--- config.mk ---
export PLATFORM = ihp-sg13g2
export DESIGN_NAME = stimulus_sweeper_flat
export DESIGN_NICKNAME = d
export VERILOG_FILES = /design/src/rtl/stimulus_sweeper_if.sv /design/src/rtl/stimulus_sweeper.sv /design/src/flat_wrapper.sv
export SDC_FILE = /design/constraint.sdc
export NUM_CORES = 1
export LEC_CHECK = 0
export BUFFER_PORTS_ARGS = -buffer_cell sg13g2_buf_2
export CAP_MARGIN = 20
export CORE_AREA = 18 18 81 84
export DETAILED_ROUTE_END_ITERATION = 6
export DIE_AREA = 0 0 99 102
export GPL_TIMING_DRIVEN = 0
export PLACE_DENSITY = 0.61
export RECOVER_POWER = 50
export SLEW_MARGIN = 40
export SYNTH_ARGS = -nofsm -noshare
export SYNTH_HDL_FRONTEND = slang
export SYNTH_SLANG_ARGS = --single-unit
--- constraint.sdc ---
create_clock -name clk -period 0.8 [get_ports clk]
set_input_delay 0.2 -clock clk [delete_from_list [all_inputs] [get_ports clk]]
set_output_delay 0.2 -clock clk [all_outputs]
set_load 0.005 [all_outputs]
--- src/rtl/stimulus_sweeper_if.sv ---
// Sweeper-side bundle: control, stimulus out, responses in,
// and the registered sweep summary.
interface stimulus_sweeper_if #(
  parameter int WIDTH = 2,
  parameter int NRESP = 2
);
  logic             start;
  logic             abort;
  logic [NRESP-1:0] resp_dut;
  logic [NRESP-1:0] resp_ref;
  logic [WIDTH-1:0] stim;
  logic             busy;
  logic             done;
  logic             pass;
  logic [WIDTH:0]   err_count;
  logic [WIDTH-1:0] first_fail_vec;
  logic             first_fail_vld;

  modport master (
    input  start, abort, resp_dut, resp_ref,
    output stim, busy, done, pass,
    output err_count, first_fail_vec, first_fail_vld
  );

  modport slave (
    output start, abort, resp_dut, resp_ref,
    input  stim, busy, done, pass,
    input  err_count, first_fail_vec, first_fail_vld
  );
endinterface

--- src/rtl/stimulus_sweeper.sv ---
// Sweeps stim over 0..2^WIDTH-1, holds each vector SETTLE+1 cycles,
// compares responses at the closing edge and reports a summary.
module stimulus_sweeper #(
  parameter int WIDTH  = 2,
  parameter int SETTLE = 1,
  parameter int NRESP  = 2
) (
  input logic                 clk,
  input logic                 rst_n,
  stimulus_sweeper_if.master  sw
);

  localparam int HW =
    (SETTLE > 0) ? $clog2(SETTLE + 1) : 1;
  localparam logic [HW-1:0] HOLD_MAX = HW'(SETTLE);
  localparam logic [WIDTH-1:0] LAST = '1;

  typedef enum logic [1:0] {
    IDLE,
    RUN,
    DONE
  } state_t;

  state_t state;
  state_t stateNxt;

  logic [HW-1:0]    holdCnt;
  logic [HW-1:0]    holdNxt;
  logic [WIDTH-1:0] stimQ;
  logic [WIDTH-1:0] stimNxt;
  logic [WIDTH-1:0] ffVec;
  logic [WIDTH-1:0] ffVecNxt;
  logic [WIDTH:0]   errCnt;
  logic [WIDTH:0]   errNxt;
  logic             busyQ;
  logic             busyNxt;
  logic             doneQ;
  logic             doneNxt;
  logic             passQ;
  logic             passNxt;
  logic             ffVld;
  logic             ffVldNxt;
  logic             sampleNow;
  logic             mismatch;

  assign sampleNow = (holdCnt == HOLD_MAX);
  assign mismatch  = (sw.resp_dut != sw.resp_ref);

  always_ff @(posedge clk or negedge rst_n) begin
    if (!rst_n) begin
      state   <= IDLE;
      holdCnt <= '0;
      stimQ   <= '0;
      ffVec   <= '0;
      errCnt  <= '0;
      busyQ   <= 1'b0;
      doneQ   <= 1'b0;
      passQ   <= 1'b0;
      ffVld   <= 1'b0;
    end else begin
      state   <= stateNxt;
      holdCnt <= holdNxt;
      stimQ   <= stimNxt;
      ffVec   <= ffVecNxt;
      errCnt  <= errNxt;
      busyQ   <= busyNxt;
      doneQ   <= doneNxt;
      passQ   <= passNxt;
      ffVld   <= ffVldNxt;
    end
  end

  always_comb begin
    stateNxt = state;
    holdNxt  = holdCnt;
    stimNxt  = stimQ;
    ffVecNxt = ffVec;
    errNxt   = errCnt;
    busyNxt  = busyQ;
    doneNxt  = doneQ;
    passNxt  = passQ;
    ffVldNxt = ffVld;
    unique case (state)
      IDLE, DONE: begin
        if (sw.start) begin
          stateNxt = RUN;
          holdNxt  = '0;
          stimNxt  = '0;
          ffVecNxt = '0;
          errNxt   = '0;
          busyNxt  = 1'b1;
          doneNxt  = 1'b0;
          passNxt  = 1'b0;
          ffVldNxt = 1'b0;
        end
      end
      RUN: begin
        if (sw.abort) begin
          // results so far are kept; the pending sample is dropped
          stateNxt = IDLE;
          holdNxt  = '0;
          stimNxt  = '0;
          busyNxt  = 1'b0;
          doneNxt  = 1'b0;
        end else if (!sampleNow) begin
          holdNxt = holdCnt + 1'b1;
        end else begin
          holdNxt = '0;
          if (mismatch) begin
            errNxt = errCnt + 1'b1;
            if (!ffVld) begin
              ffVecNxt = stimQ;
              ffVldNxt = 1'b1;
            end
          end
          if (stimQ == LAST) begin
            stateNxt = DONE;
            stimNxt  = '0;
            busyNxt  = 1'b0;
            doneNxt  = 1'b1;
            passNxt  = (errNxt == '0);
          end else begin
            stimNxt = stimQ + 1'b1;
          end
        end
      end
      default: begin
        stateNxt = IDLE;
      end
    endcase
  end

  assign sw.stim           = stimQ;
  assign sw.busy           = busyQ;
  assign sw.done           = doneQ;
  assign sw.pass           = passQ;
  assign sw.err_count      = errCnt;
  assign sw.first_fail_vec = ffVec;
  assign sw.first_fail_vld = ffVld;

endmodule

--- src/flat_wrapper.sv ---
// flat-port wrapper written by rule: the top's interface ports become plain ports
module stimulus_sweeper_flat 
#(
  parameter int WIDTH  = 2,
  parameter int SETTLE = 1,
  parameter int NRESP  = 2
)
  (clk, rst_n, sw_start, sw_abort, sw_resp_dut, sw_resp_ref, sw_stim, sw_busy, sw_done, sw_pass, sw_err_count, sw_first_fail_vec, sw_first_fail_vld);
  stimulus_sweeper_if #(.WIDTH(WIDTH), .NRESP(NRESP)) sw_i ();
  input logic clk;
  input logic rst_n;
  input wire logic [$bits(sw_i.start)-1:0] sw_start;
  input wire logic [$bits(sw_i.abort)-1:0] sw_abort;
  input wire logic [$bits(sw_i.resp_dut)-1:0] sw_resp_dut;
  input wire logic [$bits(sw_i.resp_ref)-1:0] sw_resp_ref;
  output wire logic [$bits(sw_i.stim)-1:0] sw_stim;
  output wire logic [$bits(sw_i.busy)-1:0] sw_busy;
  output wire logic [$bits(sw_i.done)-1:0] sw_done;
  output wire logic [$bits(sw_i.pass)-1:0] sw_pass;
  output wire logic [$bits(sw_i.err_count)-1:0] sw_err_count;
  output wire logic [$bits(sw_i.first_fail_vec)-1:0] sw_first_fail_vec;
  output wire logic [$bits(sw_i.first_fail_vld)-1:0] sw_first_fail_vld;
  assign sw_i.start = sw_start;
  assign sw_i.abort = sw_abort;
  assign sw_i.resp_dut = sw_resp_dut;
  assign sw_i.resp_ref = sw_resp_ref;
  assign sw_stim = sw_i.stim;
  assign sw_busy = sw_i.busy;
  assign sw_done = sw_i.done;
  assign sw_pass = sw_i.pass;
  assign sw_err_count = sw_i.err_count;
  assign sw_first_fail_vec = sw_i.first_fail_vec;
  assign sw_first_fail_vld = sw_i.first_fail_vld;
  stimulus_sweeper #(.WIDTH(WIDTH), .SETTLE(SETTLE), .NRESP(NRESP)) u_core (.clk(clk), .rst_n(rst_n), .sw(sw_i));
endmodule
==> results by group, run 1 <==
Critical path
  • Worst Path Buf+Inv: 2
  • CP max FO: 5
  • Crit-path cells: nor2b_2, buf_2, nand3b_1, buf_4, a22oi_1, o21ai_1
  • Worst path max stage delay: approximately 0.22 ns
  • R2r endpoint: u_core.sw.first_fail_vec[0]
  • Beginning of the critical path: u_core.state[0]
  • Setup crit start kind: register
  • Slowest CP cell: dfrbpq_2
  • Critical path class: reg2reg
  • CP top delay family: simple AND/OR/NAND/NOR gates
  • Reg2reg path depth: 6
  • R2r startpoint: u_core.state[0]
  • Critical Path RT: just under 0.9 ns
  • Logic depth of the worst path, buffers included: 6
  • WP data arrival: about 1.0 ns
  • Critical path endpoint category: register
  • Reg2reg setup slack: -0.16 ns

Global route
  • Gr usage total: 0.04099
  • Largest net degree at the start of global routing: 9
  • GR peak layer: Metal2
  • GR Layer Usage Metal3: 0.06057
  • First-pass GRT wire length: 4.521 mm
  • Vias in the first global route: 772
  • Metal4 global-route usage: 0
  • Grt Metal2 use: 0.1081
  • GR Overflow Total: 0
  • Initial antenna violation count: 0

STA
  • Worst-Margin Slew: approximately 0.22 ns
  • Final period util: 1.205
  • Clock skew: ~0.0026 ns
  • Fin crit period: 0.9641 ns
  • Setup ws final: -0.1641 ns
  • RSZ-0062 raised after global routing: yes
  • Max-slew headroom: 0.9111
  • WHS: 0.1658 ns
  • Setup violators final: 14
  • Max-fanout violation count: 0
  • Fin. max-slew vios: 0
  • Fmax: between 1 and 1.5 GHz
  • Final Hold Fails: 0

Placement
  • Pre-CTS setup slack: -0.2409 ns
  • Hpwl dp: 2.040 mm
  • Placed cell areas: between 1500 and 2000 µm²
  • Port Buf Inserts: 18
  • Final GP Congestion: roughly 0.46

CTS
  • Maximum clock path buffer count: 2
  • Root Driver: buf_2
  • CTS buffer count: 3
  • Clk pin slew, worst setup/hold paths: roughly 0.08 ns
  • H-tree Lvls: 1
  • Clock sink count: 14
  • CTS tree: built
  • Later-pin clock latency in the skew report: 0.18 ns

Power
  • Worst IR Drop VDD: ~4400 µV
  • Pwr Density: 1051 nW/µm²
  • Static leakage: ~140 nW
  • Tot Pwr: about 1.9 mW

Floorplanning
  • Core area: approximately 4000 µm²
  • Full die area: 10100 µm²
  • Die H: between 100 and 150 µm
  • Die X: 99 µm
  • Initial Util: 0.3434
  • Io pins: 19
  • Std-Cell Rows: 17
  • Tapcells: 0

Final layout
  • Inserted Diodes: 0
  • Final Cell Area: approximately 1800 µm²
  • Layout area overhead: 32.02%
  • Utilization of the core after routing: 0.4534
  • Share of layout cells above drive strength 1: 0.2969
  • Fin nets: 137

Synthesis
  • Post-Synthesis Cell Area: 1377 µm²
  • Mean post-synth cell area: ~16 µm²
  • Main area contributors after synthesis: dfrbpq_1 50%, o21ai_1 7.2%, a22oi_1 4.7%
  • Synth area leader: dfrbpq_1
  • Syn Inst Count: 85
  • Synth top area share: 0.4981
  • Cell variety after synth: 22
  • #FFs+latches synth: 14
  • Sequential share of the synthesized area: 0.4981
  • Synthesized Nets: slightly above 90
  • Synth warnings: 1

Route
  • Drt initial violations: 56
  • Final WL: a little under 3 mm
  • Vias per cell: approximately 5.7
  • Drt drc: 0
  • Drt pass-1 iters: 4
  • Vias: 731
  • Routed Antenna Nets: 0
  • Wire length per cell: between 20 and 25 µm

Worst hold path
  • Min-Delay Path Depth: 2
  • Worst Min Path Start: sw_start
  • HP Class: in2reg
  • Hold Path Sink: u_core.state[1]

Job
  • Max-cap violations: 0

Status
  • Status: finished with violations
  • Failing checks: negative setup slack
[power breakdown]
group	internal, mW	switching [mW]	total (mW)
Combinational	0.268	0.231	0.499
Sequential	1.11	0.0699	1.18
Clock	0.0897	0.147	0.236
Total	1.46	0.448	1.91
[worst max path at each step]
| stage | to | slack (ns) |
|---|---|---|
| final | u_core.sw.first_fail_vec[0] | -0.16 |
| after global routing | u_core.sw.first_fail_vec[0] | -0.20 |
| after CTS | u_core.sw.first_fail_vec[0] | -0.12 |
| after detailed placement | u_core.sw.stim[1] | -0.24 |
| after global placement | u_core.sw.err_count[0] | -0.14 |
| after floorplan | u_core.sw.stim[1] | -0.01 |
[cell usage in the layout, fill, tap and decap left out, types with 2 or more instances in the layout]
| master | count |
|---|---|
| nand3b_1 | 2 |
| xor2_1 | 2 |
| nand4_1 | 3 |
| dfrbpq_2 | 3 |
| a22oi_1 | 6 |
| buf_2 | 25 |
| mux2_1 | 2 |
| buf_8 | 2 |
| nor2_1 | 4 |
| inv_1 | 9 |
| a21oi_1 | 6 |
| nand2_1 | 3 |
| o21ai_1 | 11 |
| nor3_1 | 2 |
| nand2b_1 | 5 |
| buf_1 | 15 |
| buf_4 | 2 |
| dfrbpq_1 | 11 |
| xnor2_1 | 2 |
| nand3_1 | 5 |
[metal layers]
layer   vias up  routed length [µm]
Metal5        -                   0
Metal1      398                   -
Metal3       14                1160
Metal4        0                  57
Metal2      319                1677
[repair_timing]
item	CTS	global route
resized for setup	7	10
hold endpoints to repair	0	0
endpoints found under the setup margin	12	15
setup buffers	11	6
hold buffers	0	0
pin swaps	4	1
cloned	0	0
[Yosys cell counts]
cell type / number
a21o_1: 1
a21oi_1: 6
a22oi_1: 6
and3_1: 1
buf_1: 1
buf_8: 1
dfrbpq_1: 14
inv_1: 9
mux2_1: 2
nand2_1: 3
nand2b_1: 6
nand3_1: 5
nand3b_1: 2
nand4_1: 3
nor2_1: 5
nor2b_1: 1
nor2b_2: 1
nor3_1: 2
nor3_2: 1
o21ai_1: 11
xnor2_1: 2
xor2_1: 2
[per-stage QoR]
| step | TNS, ns | cells |
|---|---|---|
| finish | -1.269 | 128 |
| global route | -1.868 | 128 |
| CTS | -0.8275 | 122 |
| detailed placement | -1.330 | 107 |
| global placement | -0.9070 | 103 |
| floorplan | -0.03271 | 85 |
[cell type report]
class | instances | area [µm²]
Fill cell | 259 | 2192
Sequential cell | 14 | 691.3
Multi-Input combinational cell | 60 | 620.5
Timing Repair Buffer | 39 | 391.9
Inverter | 9 | 48.99
Clock buffer | 4 | 34.47
Buffer | 2 | 30.84
[flip-flops by register name (all words and copies together), names as in the netlist, 2 cells and up]
name	count
u_core.sw.stim	2
u_core.sw.first_fail_vec	2
u_core.sw.err_count	3
u_core.state	2
[logic make-up after synthesis]
group,count (synthesis),synth area share
AOI/OAI and AO/OA,24,0.1685
xor gates and xnor gates,4,0.04217
buffers and inverters,11,0.05798
DFF,14,0.4981
muxes,2,0.02635
and+or+nand+nor,30,0.2069
Power figures use the tool's default switching activity.
==> inputs of run 2 (changes only) <==
--- a/config.mk
+++ b/config.mk
@@ -10,7 +10,6 @@
 export CORE_AREA = 18 18 81 84
 export DETAILED_ROUTE_END_ITERATION = 6
 export DIE_AREA = 0 0 99 102
-export GPL_TIMING_DRIVEN = 0
 export PLACE_DENSITY = 0.61
 export RECOVER_POWER = 50
 export SLEW_MARGIN = 40
==> run 2 against run 1 <==
  * The flow still finishes with violations (negative setup slack)
  * Count of clock-buffer cells in the layout is the same
  * Global-route usage increased by 0.13 points
  * Cell count rose by 5.5%
  * First-iteration DRC count is 25% lower
  * Clock power down 5%
  * Critical path depth unchanged
  * Highest routed layer unchanged
  * Worst hold slack improved by 0.021 ns
  * Largest power group unchanged
  * Non-clock buffer count is 7 higher
  * Wire length grew 4.8%
==> results by group, run 2 (synthesis results as in run 1) <==
Route
  • Wire length per cell: 22.48 µm (was 22.62 µm)
  • Drt drc: 0 (unchanged)
  • Vias: 793 (was 731)
  • Routed Antenna Nets: 0 (unchanged)
  • Drt pass-1 iters: 4 (unchanged)
  • Drt initial violations: 42 (was 56)
  • Vias per cell: 5.874 (was 5.711)
  • Final WL: 3.035 mm (was 2.895 mm)

Floorplanning
  • Std-Cell Rows: 17 (unchanged)
  • Die H: 102 µm (unchanged)
  • Core area: 4010 µm² (unchanged)
  • Die X: 99 µm (unchanged)
  • Tapcells: 0 (unchanged)
  • Io pins: 19 (unchanged)
  • Initial Util: 0.3434 (unchanged)
  • Full die area: 10100 µm² (unchanged)

Critical path
  • R2r endpoint: u_core.holdCnt (was u_core.sw.first_fail_vec[0])
  • Worst path max stage delay: 0.20 ns (was 0.22 ns)
  • Slowest CP cell: dfrbpq_2 (unchanged)
  • WP data arrival: 0.97 ns (was 1.04 ns)
  • CP max FO: 3 (was 5)
  • Critical path endpoint category: register (unchanged)
  • Crit-path cells: nor2b_2, buf_2, nand2b_1, buf_1, mux2_1, nor2_1 (was nor2b_2, buf_2, nand3b_1, buf_4, a22oi_1, o21ai_1)
  • R2r startpoint: u_core.state[0] (unchanged)
  • Setup crit start kind: register (unchanged)
  • Critical path class: reg2reg (unchanged)
  • Critical Path RT: 0.86 ns (was 0.87 ns)
  • Reg2reg setup slack: -0.12 ns (was -0.16 ns)
  • Reg2reg path depth: 6 (unchanged)

Global route
  • Metal4 global-route usage: 0 (unchanged)
  • Gr usage total: 0.04224 (was 0.04099)
  • Largest net degree at the start of global routing: 9 (unchanged)
  • First-pass GRT wire length: 4.672 mm (was 4.521 mm)
  • GR Layer Usage Metal3: 0.05946 (was 0.06057)
  • Vias in the first global route: 741 (was 772)
  • Grt Metal2 use: 0.1152 (was 0.1081)
  • GR Overflow Total: 0 (unchanged)
  • GR peak layer: Metal2 (unchanged)
  • Initial antenna violation count: 0 (unchanged)

STA
  • Setup violators final: 13 (was 14)
  • Max-slew headroom: 0.9115 (was 0.9111)
  • Setup ws final: -0.1151 ns (was -0.1641 ns)
  • Fin crit period: 0.9151 ns (was 0.9641 ns)
  • Fmax: 1.093 GHz (was 1.037 GHz)
  • Clock skew: 0.0002397 ns (was 0.002563 ns)
  • Final Hold Fails: 0 (unchanged)
  • RSZ-0062 raised after global routing: yes (unchanged)
  • Final period util: 1.144 (was 1.205)
  • Fin. max-slew vios: 0 (unchanged)
  • Max-fanout violation count: 0 (unchanged)
  • Worst-Margin Slew: 0.2218 ns (was 0.2229 ns)

Power
  • Tot Pwr: 1.931 mW (was 1.911 mW)
  • Pwr Density: 1014 nW/µm² (was 1051 nW/µm²)
  • Static leakage: 142.4 nW (was 144.9 nW)
  • Worst IR Drop VDD: 8289 µV (was 4384 µV)

Placement
  • Port Buf Inserts: 18 (unchanged)
  • Placed cells: 121 (was 107)
  • Hpwl dp: 2.317 mm (was 2.040 mm)
  • Final GP Congestion: 0.4771 (was 0.4584)

Final layout
  • Layout area overhead: 38.34% (was 32.02%)
  • Inserted Diodes: 0 (unchanged)
  • FF+latch area: 691.3 µm² (unchanged)
  • # fillers: 245 (was 259)
  • Fin nets: 144 (was 137)
  • Max reg flops: 3 (unchanged)
  • Share of layout cells above drive strength 1: 0.3407 (was 0.2969)
  • Non-Filler Instances: 135 (was 128)
  • Commonest non-fill, non-tap cells in the layout: 27 x buf_2, 19 x buf_1, 11 x o21ai_1, 11 x dfrbpq_1, 9 x inv_1 (was 25 x buf_2, 15 x buf_1, 11 x o21ai_1, 11 x dfrbpq_1, 9 x inv_1)
  • Multi-input gate area: 649.6 µm² (was 620.5 µm²)
  • Most common library cell in the layout ignoring fill and taps: buf_2 (unchanged)

CTS
  • Clock sink count: 14 (unchanged)
  • H-tree Lvls: 1 (unchanged)
  • CTS tree: built (unchanged)
  • Root Driver: buf_2 (unchanged)
  • Later-pin clock latency in the skew report: 0.17 ns (was 0.18 ns)
  • Clk pin slew, worst setup/hold paths: 0.07 ns (was 0.08 ns)
  • Maximum clock path buffer count: 2 (unchanged)
  • CTS buffer count: 3 (unchanged)

Status
  • Status: finished with violations (unchanged)
  • Failing checks: negative setup slack (unchanged)

Worst hold path
  • Hold Path Sink: u_core.state[1] (unchanged)
  • HP Class: in2reg (unchanged)
  • Min-Delay Path Depth: 2 (unchanged)
  • Worst Min Path Start: sw_start (unchanged)

Job
  • Max-cap violations: 0 (unchanged)
==> run 2: report_power, final <==
| group | switching, mW | internal [mW] |
|---|---|---|
| combinational | 0.255 | 0.275 |
| sequential | 0.0684 | 1.11 |
| clock | 0.136 | 0.0894 |
| total | 0.459 | 1.47 |
==> run 2: layer usage <==
layer / vias up / wire length [µm]
Metal3: 28 / 1180
Metal2: 354 / 1736
Metal4: 0 / 118
Metal1: 411 / -
Metal5: - / 0
==> run 2: worst max-delay path by stage <==
stage                         start                 to  slack (ns)  cells past startpoint
floorplan           u_core.state[0]  u_core.sw.stim[1]       -0.01                      5
global placement     sw_resp_dut[1]     u_core.sw.pass       -0.08                      5
detailed placement   sw_resp_dut[1]     u_core.sw.pass       -0.13                      5
CTS                 u_core.state[0]  u_core.sw.stim[1]       -0.07                      5
global route        u_core.state[0]    u_core.state[1]       -0.16                      6
finish              u_core.state[0]     u_core.holdCnt       -0.12                      6
==> run 2: worst max-delay path: cells and delay by family, from the launching register on <==
family / cells / cell delay (ns)
flops: 1 / 0.20
mux: 1 / 0.11
simple gates: 3 / 0.29
buf+inv: 2 / 0.20
==> run 2: timing repair <==
item	4_1_cts	5_1_grt
resized for setup	8	15
pin swaps	10	8
endpoints found under the setup margin	12	15
setup buffers	6	4
hold buffers	0	0
hold endpoints to repair	0	0
==> run 2: area by class of cell <==
type | count | area share
Multi-Input combinational cell | 60 | 0.3410
Inverter | 9 | 0.02571
Timing Repair Buffer | 48 | 0.2524
Sequential cell | 14 | 0.3629
Clock buffer | 4 | 0.01810
==> run 2: per-stage QoR <==
stage	worst slack, ns	utilization	setup TNS (ns)	area [µm²]	hold slack, ns
6_report	-0.1151	0.4751	-0.7094	1905	0.1867
5_1_grt	-0.1552	0.4751	-1.506	1905	0.1671
4_1_cts	-0.06967	0.4516	-0.3077	1811	0.1708
3_5_place_dp	-0.1261	0.4208	-0.4751	1687	0.2922
3_3_place_gp	-0.08281	0.4208	-0.2937	1687	0.2877
2_1_floorplan	-0.01208	-	-0.03271	1379	0.2726
==> inputs of run 3 (changes only) <==
--- a/config.mk
+++ b/config.mk
@@ -5,13 +5,15 @@
 export SDC_FILE = /design/constraint.sdc
 export NUM_CORES = 1
 export LEC_CHECK = 0
-export BUFFER_PORTS_ARGS = -buffer_cell sg13g2_buf_2
 export CAP_MARGIN = 20
 export CORE_AREA = 18 18 81 84
 export DETAILED_ROUTE_END_ITERATION = 6
 export DIE_AREA = 0 0 99 102
-export PLACE_DENSITY = 0.61
+export DONT_BUFFER_PORTS = 1
+export PLACE_DENSITY = 0.55
 export RECOVER_POWER = 50
+export REMOVE_ABC_BUFFERS = 1
+export SKIP_CTS_REPAIR_TIMING = 1
 export SLEW_MARGIN = 40
 export SYNTH_ARGS = -nofsm -noshare
 export SYNTH_HDL_FRONTEND = slang
==> run 3 against run 2 <==
  * The run still ends with negative setup slack unresolved
  * Critical path depth did not move
  * Clock skew rose by 0.0054 ns
  * Via count fell by 15%
  * Critical endpoint is now u_core.sw.first_fail_vec[1]
==> results by group, run 3 (synthesis results as in run 1) <==
Critical path
  • Crit path to: u_core.sw.first_fail_vec[1] (was u_core.holdCnt)
  • Critical path endpoint category: register (unchanged)
  • Setup crit start kind: register (unchanged)
  • Worst Path Buf+Inv: 2 (unchanged)
  • WP data arrival: 0.95 ns (was 0.97 ns)
  • CP top delay family: flip-flops (was simple AND/OR/NAND/NOR gates)
  • Critical Path RT: 0.87 ns (was 0.86 ns)
  • Crit-path cells: buf_2, nor2b_2, nand3b_1, buf_4, a22oi_1, o21ai_1 (was nor2b_2, buf_2, nand2b_1, buf_1, mux2_1, nor2_1)
  • R2r startpoint: u_core.state[1] (was u_core.state[0])
  • Logic depth of the worst path, buffers included: 6 (unchanged)
  • Critical path class: reg2reg (unchanged)
  • Beginning of the critical path: u_core.state[1] (was u_core.state[0])
  • Slowest CP cell: dfrbpq_2 (unchanged)
  • CP max FO: 5 (was 3)
  • Reg2reg path depth: 6 (unchanged)
  • Reg2reg setup slack: -0.08 ns (was -0.12 ns)
  • Worst path max stage delay: 0.21 ns (was 0.20 ns)
  • R2r endpoint: u_core.sw.first_fail_vec[1] (was u_core.holdCnt)

STA
  • Setup violators final: 14 (was 13)
  • Setup ws final: -0.08049 ns (was -0.1151 ns)
  • Final setup TNS: -0.6666 ns (was -0.7094 ns)
  • RSZ-0062 raised after global routing: yes (unchanged)
  • Max-slew headroom: 0.9249 (was 0.9115)
  • Worst-Margin Slew: 0.1882 ns (was 0.2218 ns)
  • Fin crit period: 0.8805 ns (was 0.9151 ns)
  • Final Hold Fails: 0 (unchanged)
  • Fmax: 1.136 GHz (was 1.093 GHz)
  • Final period util: 1.101 (was 1.144)
  • Clock skew: 0.005678 ns (was 0.0002397 ns)
  • Max-fanout violation count: 0 (unchanged)
  • Fin. max-slew vios: 0 (unchanged)

Final layout
  • Utilization of the core after routing: 0.4041 (was 0.4751)
  • Inserted Diodes: 0 (unchanged)
  • Most common library cell in the layout ignoring fill and taps: buf_1 (was buf_2)
  • Max reg flops: 3 (unchanged)
  • # fillers: 257 (was 245)
  • Fin nets: 120 (was 144)
  • Share of layout cells above drive strength 1: 0.1545 (was 0.3407)
  • Commonest non-fill, non-tap cells in the layout: 19 x buf_1, 12 x dfrbpq_1, 11 x o21ai_1 (was 27 x buf_2, 19 x buf_1, 11 x o21ai_1, 11 x dfrbpq_1, 9 x inv_1)
  • Layout area overhead: 17.65% (was 38.34%)

Power
  • Comb pwr share: 0.206 (was 0.275)
  • Worst IR Drop VDD: 6447 µV (was 8289 µV)
  • Clock network power share: 0.124 (was 0.117)
  • Pwr Density: 1094 nW/µm² (was 1014 nW/µm²)
  • Switching share of total power: 0.2347 (was 0.2376)
  • Switching power: 0.4159 mW (was 0.4589 mW)
  • Internal power: 1.356 mW (was 1.472 mW)
  • Static leakage: 156.2 nW (was 142.4 nW)
  • Sequential power share: 0.670 (was 0.609)

Route
  • Drt drc: 0 (unchanged)
  • Final WL: 2.839 mm (was 3.035 mm)
  • Routed Antenna Nets: 0 (unchanged)
  • Drt pass-1 iters: 4 (unchanged)
  • Drt initial violations: 33 (was 42)
  • Wire length per cell: 25.81 µm (was 22.48 µm)
  • Vias per cell: 6.164 (was 5.874)
  • Vias: 678 (was 793)

CTS
  • CTS buffer count: 3 (unchanged)
  • Clock sink count: 14 (unchanged)
  • Maximum clock path buffer count: 2 (unchanged)
  • Later-pin clock latency in the skew report: 0.18 ns (was 0.17 ns)
  • Clk pin slew, worst setup/hold paths: 0.08 ns (was 0.07 ns)
  • H-tree Lvls: 1 (unchanged)
  • CTS tree: built (unchanged)
  • Root Driver: buf_2 (unchanged)

Placement
  • Hpwl dp: 2.134 mm (was 2.317 mm)
  • Final GP Congestion: 0.4656 (was 0.4771)
  • Port Buf Inserts: 0 (was 18)
  • Pre-CTS setup slack: -0.08678 ns (was -0.1261 ns)

Floorplanning
  • Die H: 102 µm (unchanged)
  • Initial Util: 0.3434 (unchanged)
  • Die X: 99 µm (unchanged)
  • Io pins: 19 (unchanged)
  • Tapcells: 0 (unchanged)
  • Std-Cell Rows: 17 (unchanged)
  • Full die area: 10100 µm² (unchanged)
  • Core area: 4010 µm² (unchanged)

Global route
  • First-pass GRT wire length: 4.255 mm (was 4.672 mm)
  • Initial antenna violation count: 0 (unchanged)
  • GR Overflow Total: 0 (unchanged)
  • Gr usage total: 0.03953 (was 0.04224)
  • Vias in the first global route: 662 (was 741)
  • Largest net degree at the start of global routing: 15 (was 9)

Worst hold path
  • Worst Min Path Start: sw_abort (was sw_start)
  • HP Class: in2reg (unchanged)
  • Min-Delay Path Depth: 1 (was 2)

Status
  • Failing checks: negative setup slack (unchanged)
  • Status: finished with violations (unchanged)

Job
  • Max-cap violations: 0 (unchanged)
-- run 3: cell types whose count changed in the layout (fill, tap and decap cells not counted) --
cell      before  now
buf_2         27    5
a21oi_1        2    4
nand2b_2       1    2
nand2b_1       5    4
nand2_2        2    0
dfrbpq_2       3    2
buf_8          5    2
dfrbpq_1      11   12
nand2_1        1    3
a21oi_2        4    2
-- run 3: worst min-delay path by stage --
| stage | slack, ns | to |
|---|---|---|
| after floorplan | 0.27 | u_core.sw.done |
| after global placement | 0.29 | u_core.state[1] |
| after detailed placement | 0.28 | u_core.sw.done |
| after CTS | 0.09 | u_core.sw.done |
| after global routing | 0.07 | u_core.sw.done |
| final | 0.09 | u_core.sw.done |
-- run 3: power groups by stage --
stage | combinational [mW] | clock (mW) | sequential, mW
after floorplan | 0.211 | 0 | 1.19
after global placement | 0.316 | 0 | 1.21
after detailed placement | 0.322 | 0 | 1.21
after CTS | 0.324 | 0.228 | 1.19
after global routing | 0.412 | 0.260 | 1.20
final | 0.365 | 0.220 | 1.19
-- run 3: worst reg2reg max path, stage by stage, from the launching register on --
cell and delay [ns]:
dfrbpq_2 0.21, buf_2 0.08, nor2b_2 0.07, nand3b_1 0.11, buf_4 0.11, a22oi_1 0.12, o21ai_1 0.07
-- run 3: stage by stage --
stage	total power, mW	area (µm²)	hold WS [ns]	std cells
floorplan	1.396	1346	0.2726	83
detailed placement	1.535	1508	0.2820	104
finish	1.772	1620	0.08607	110
global route	1.874	1620	0.06777	110
global placement	1.529	1508	0.2877	104
CTS	1.743	1535	0.08645	107
-- run 3: area by class of cell --
type | instances | area (µm²) | area share
sequential | 14 | 689.5 | 0.4255
multi-input combinational | 60 | 636.9 | 0.3931
inverter | 9 | 48.99 | 0.03024
timing repair buffer | 24 | 217.7 | 0.1344
clock buffer | 3 | 27.22 | 0.01680
-- run 3: routing by layer --
metal	part of all wire	vias up	global-route usage	wire [µm]
Metal1	-	360	-	-
Metal2	0.59	308	0.1067	1675
Metal3	0.40	10	0.05648	1131
Metal4	0.012	0	0	33
Metal5	0	-	0	0
